$ cat config.mk
export PLATFORM = ihp-sg13g2
export DESIGN_NAME = uart_rx
export DESIGN_NICKNAME = d
export VERILOG_FILES = /design/src/rtl/uart_rx.sv
export SDC_FILE = /design/constraint.sdc
export NUM_CORES = 1
export LEC_CHECK = 0
export BUFFER_PORTS_ARGS = -buffer_cell sg13g2_buf_4
export CAP_MARGIN = 15
export CORE_MARGIN = 20
export CORE_UTILIZATION = 35
export DETAILED_ROUTE_END_ITERATION = 10
export GPL_TIMING_DRIVEN = 1
export MAX_ROUTING_LAYER = Metal4
export PLACE_DENSITY_LB_ADDON = 0.05
export SLEW_MARGIN = 20
export SYNTH_ARGS = -nofsm -noshare
export SYNTH_HDL_FRONTEND = slang
export SYNTH_SLANG_ARGS = --single-unit
$ cat constraint.sdc
create_clock -name clk -period 1.23 [get_ports clk]
set_input_delay 0.1845 -clock clk [delete_from_list [all_inputs] [get_ports clk]]
set_output_delay 0.1845 -clock clk [all_outputs]
set_load 0.02 [all_outputs]
$ cat src/rtl/uart_rx.sv
`default_nettype none
// ============================================================================
// Module   : uart_rx
// Brief    : 16x-oversampled UART receiver. Reports the data word with a done
//            strobe and a framing-error flag.
// Revision : 1.0 - initial release
// ============================================================================
module uart_rx #(
  parameter int DBIT    = 8,
  parameter int SB_TICK = 16
) (
  input  logic            clk,
  input  logic            reset,
  input  logic            rx,
  input  logic            s_tick,
  output logic [DBIT-1:0] dout,
  output logic            rx_done_tick,
  output logic            frame_err
);

  localparam int             c_NW      = (DBIT > 1) ? $clog2(DBIT) : 1;
  localparam logic [4:0]     c_SB_LAST = 5'(SB_TICK - 1);
  localparam logic [c_NW-1:0] c_N_LAST = c_NW'(DBIT - 1);

  typedef enum logic [1:0] {
    IDLE  = 2'd0,
    START = 2'd1,
    DATA  = 2'd2,
    STOP  = 2'd3
  } state_t;

  state_t            r_state, w_state_next;
  logic [4:0]        r_s_cnt, w_s_cnt_next;
  logic [c_NW-1:0]   r_n_cnt, w_n_cnt_next;
  logic [DBIT-1:0]   r_b_reg, w_b_next;
  logic              r_frame_err, w_ferr_next;
  logic              r_done, w_done_next;
  logic              r_sync1, r_rx_s;

  // Both synchronizer flops reset high so a reset never looks like a start edge.
  always_ff @(posedge clk or posedge reset) begin
    if (reset) begin
      r_sync1     <= 1'b1;
      r_rx_s      <= 1'b1;
      r_state     <= IDLE;
      r_s_cnt     <= '0;
      r_n_cnt     <= '0;
      r_b_reg     <= '0;
      r_frame_err <= 1'b0;
      r_done      <= 1'b0;
    end else begin
      r_sync1     <= rx;
      r_rx_s      <= r_sync1;
      r_state     <= w_state_next;
      r_s_cnt     <= w_s_cnt_next;
      r_n_cnt     <= w_n_cnt_next;
      r_b_reg     <= w_b_next;
      r_frame_err <= w_ferr_next;
      r_done      <= w_done_next;
    end
  end

  always_comb begin
    w_state_next = r_state;
    w_s_cnt_next = r_s_cnt;
    w_n_cnt_next = r_n_cnt;
    w_b_next     = r_b_reg;
    w_ferr_next  = r_frame_err;
    w_done_next  = 1'b0;
    case (r_state)
      IDLE: begin
        if (!r_rx_s) begin
          w_state_next = START;
          w_s_cnt_next = '0;
        end
      end
      START: begin
        if (s_tick) begin
          if (r_s_cnt == 5'd7) begin
            if (!r_rx_s) begin
              w_state_next = DATA;
              w_s_cnt_next = '0;
              w_n_cnt_next = '0;
            end else begin
              w_state_next = IDLE;
            end
          end else begin
            w_s_cnt_next = r_s_cnt + 5'd1;
          end
        end
      end
      DATA: begin
        if (s_tick) begin
          if (r_s_cnt == 5'd15) begin
            w_s_cnt_next = '0;
            w_b_next     = {r_rx_s, r_b_reg[DBIT-1:1]};
            if (r_n_cnt == c_N_LAST) w_state_next = STOP;
            else                     w_n_cnt_next = r_n_cnt + 1'b1;
          end else begin
            w_s_cnt_next = r_s_cnt + 5'd1;
          end
        end
      end
      STOP: begin
        if (s_tick) begin
          if (r_s_cnt == c_SB_LAST) begin
            w_state_next = IDLE;
            w_done_next  = 1'b1;
            w_ferr_next  = ~r_rx_s;
          end else begin
            w_s_cnt_next = r_s_cnt + 5'd1;
          end
        end
      end
      default: w_state_next = IDLE;
    endcase
  end

  assign dout         = r_b_reg;
  assign rx_done_tick = r_done;
  assign frame_err    = r_frame_err;

endmodule
`default_nettype wire

==> flow_summary.rst <==
.. list-table::
   :header-rows: 1

   * - Metric
     - Value
   * - Run status
     - completed
   * - Setup slack of the critical path after layout
     - 0.0952 ns
   * - Post-synthesis instance total
     - 106
   * - Crit-path max FO
     - 8
   * - Largest net degree at the start of global routing
     - 9
   * - Post-synth top area share
     - 0.557
   * - Detailed-routed wire length on Metal3
     - 1270 microns
   * - Clock slew at the register clock pins of the worst setup and hold paths
     - 0.04 ns
   * - CTS HTree Levels
     - 2
   * - Core region area
     - 5030 sq um
   * - First-pass iteration count of the detailed router
     - 4
   * - Ports
     - 14
   * - Kind of capture point of the worst setup path
     - register
   * - Cell Chain, Critical Path
     - inv_1 > nor3_1 > and2_2 > buf_4 > mux2_1
   * - Count of endpoints failing hold in the final timing report
     - 0
   * - Highest metal used
     - Metal4
   * - CP startpoint kind
     - register
   * - Congestion Overflow GR
     - 0
   * - Combined buffer and inverter count along the critical path
     - 2
   * - Overall die height
     - 114 microns
   * - Max-fanout violation count
     - 0
   * - Number of antenna violations at the first check in global routing
     - 0
   * - Area Overhead vs Synth
     - 17.2%
   * - Dominant cell type by area after synthesis
     - dfrbpq_1
   * - Final critical path time including I/O delays and setup
     - 1.13 ns
   * - Final-report setup violation count
     - 0
   * - Highest attainable clock frequency
     - 881 MHz
   * - Main synth FF type
     - dfrbpq_1
   * - Hold-fix buffer count after cts
     - 0
   * - Avg Cell Area, Syn
     - 18.3 sq um
   * - Setup repair after global routing missed its margin
     - false
   * - Starting density of the core
     - 0.385
   * - Warnings, synthesis
     - 1
   * - Number of rows in the core area
     - 18
   * - Clk Latency, worst-skew pair
     - 0.19 ns
   * - Maxcap violations
     - 0
   * - Category of the most critical setup path
     - reg -> reg
   * - Global-route wire length before repair
     - 5370 microns
   * - Min-Delay Path Class
     - in -> reg
   * - Family with the most delay on the worst path
     - simple AND/OR/NAND/NOR gates
   * - Vias per cell
     - 5.94
   * - Post-Syn Area
     - 1940 sq um
   * - Metal2 Routed Length
     - 1910 microns
   * - Last weighted congestion value of the routability-driven placer
     - 0.577
   * - Final number of max-transition violations
     - 0
   * - Final Cycle Share
     - 0.923
   * - PwrDens
     - 862 nW/um^2
   * - Metal4 WL
     - 64 microns
   * - DRC viols
     - 0
   * - Most used standard cells in the synthesized netlist
     - dfrbpq_1 (22), mux2_1 (10), o21ai_1 (10), a21oi_1 (9)
   * - Max Clock Skew
     - 0.00181 ns
   * - Leading cell type by number of instances after synthesis
     - dfrbpq_1
   * - Cts bufs inserted
     - 5
   * - Cell types with the largest area share after synthesis
     - dfrbpq_1 (56%), mux2_1 (9.4%), o21ai_1 (4.7%)
   * - Ant. Diodes
     - 0
   * - Remaining antenna violation count
     - 0
   * - Static power due to leakage
     - 184 nW
   * - Setup tns final
     - 0 ns
   * - Die Area
     - 13100 sq um
   * - Worst setup slack after placement
     - 0.116 ns
   * - Number of different library cells in the post-synthesis netlist
     - 24
   * - Highest cell delay on the worst timing path
     - 0.28 ns
   * - Transition time at the pin with the least slew margin
     - 0.224 ns
   * - Proportion of synthesized chip area in sequential cells
     - 0.557
   * - Register bit total from synthesis
     - 22
   * - Routed wire length
     - 3240 microns
   * - Arrival time worst endpoint
     - 1.20 ns
   * - Number of port buffers
     - 13
   * - Largest vdd supply drop
     - 0.00402 V
   * - Share of cells above drive strength 1
     - 0.194
   * - Die outline width
     - 114 microns
   * - Via count of the first global-routing pass
     - 840
   * - CTS tree
     - built
   * - Detailed-route wire length per cell
     - 24.2 microns
   * - Root buffer selected by CTS
     - buf_4
   * - NumNets Final
     - 138
   * - Overall Global Routing Usage
     - 0.0533
   * - Data required time at the worst endpoint
     - 1.30 ns
   * - Vias
     - 796
   * - Synthesized netlist net count
     - 110
   * - Max_slew headroom
     - 0.911
   * - Number of violations reported at the end of detailed-routing iteration 0
     - 53
   * - Detail Placement HPWL
     - 2460 microns
   * - Crit path max-delay cell type
     - dfrbpq_1
   * - Taps Inserted
     - 0
   * - Clock sinks
     - 22
   * - Worst-case clock buffer depth
     - 2
[stage by stage]
step	power, mW	util	cell area [sq um]	hold WS (ns)	instances
3_5_place_dp	1.65	0.432	2170	0.184	127
4_1_cts	1.96	0.449	2260	0.108	134
3_3_place_gp	1.65	0.432	2170	0.185	127
6_report	1.96	0.451	2270	0.115	134
5_1_grt	2.07	0.451	2270	0.101	134
2_1_floorplan	1.52	-	1940	0.184	106
[layout make-up]
cell class / instances / area, sq um
inverters: 7 / 38.1
fillers: 304 / 2760
multi-input cells: 74 / 789
repair buffers: 24 / 279
clock buffers: 5 / 72.6
clock inverters: 2 / 10.9
flip-flops and latches: 22 / 1080
[what timing repair did]
action / in CTS / in global routing
setup buffers: 0 / 0
gates resized for setup: 0 / 1
endpoints found under the hold margin: 0 / 0
endpoints found under the setup margin: 0 / 1
[metal layers]
| metal | vias to the layer above | global-route usage |
|---|---|---|
| Metal5 | - | - |
| Metal4 | 0 | 0 |
| Metal3 | 8 | 0.0571 |
| Metal2 | 344 | 0.102 |
| Metal1 | 444 | - |
[placed cells by master, fill, tap and decap left out]
master	n
nand3b_1	2
a21o_1	1
buf_1	8
buf_4	19
inv_1	9
nand2b_1	3
o21ai_1	10
and2_2	1
mux2_1	10
nor2b_1	2
a21oi_1	9
nor2_1	5
and2_1	2
nor4_1	1
dfrbpq_1	22
or4_1	1
buf_2	2
a221oi_1	1
or2_1	2
nor2_2	2
nor4_2	1
nand3_1	5
or3_2	1
nand4_1	1
nor3_1	7
nand2_1	7
[power breakdown]
part | internal, mW | switching [mW]
clock | 0.154 | 0.150
combinational | 0.179 | 0.229
sequential | 1.14 | 0.106
total | 1.47 | 0.485
[path summary, 6_finish.rpt]
kind / start / end / slack (ns) / cells past startpoint
worst max-delay path: r_s_cnt[3] / dout[2] / 0.1 / 5
worst min-delay path: rx / r_sync1 / 0.11 / 2
worst max register to register: r_s_cnt[3] / dout[2] / 0.1 / 5
worst min register to register: r_sync1 / r_rx_s / 0.20 / 0
max in group asynchronous: reset / dout[3] / 0.65 / 3
min in group asynchronous: reset / r_state[0] / 0.38 / 2
[cell families after synthesis]
logic type | count (synthesis) | share of synthesized area
buffers and inverters | 10 | 0.0412
DFF | 22 | 0.557
AOI/OAI and AO/OA | 21 | 0.103
muxes | 10 | 0.0937
and+or+nand+nor | 43 | 0.205
[state kept, by name, indices dropped and copies added, names as in the netlist]
name          cells
dout              8
r_s_cnt           5
r_n_cnt           3
r_state           2
frame_err         1
r_rx_s            1
r_sync1           1
rx_done_tick      1
Power figures use the tool's default switching activity.
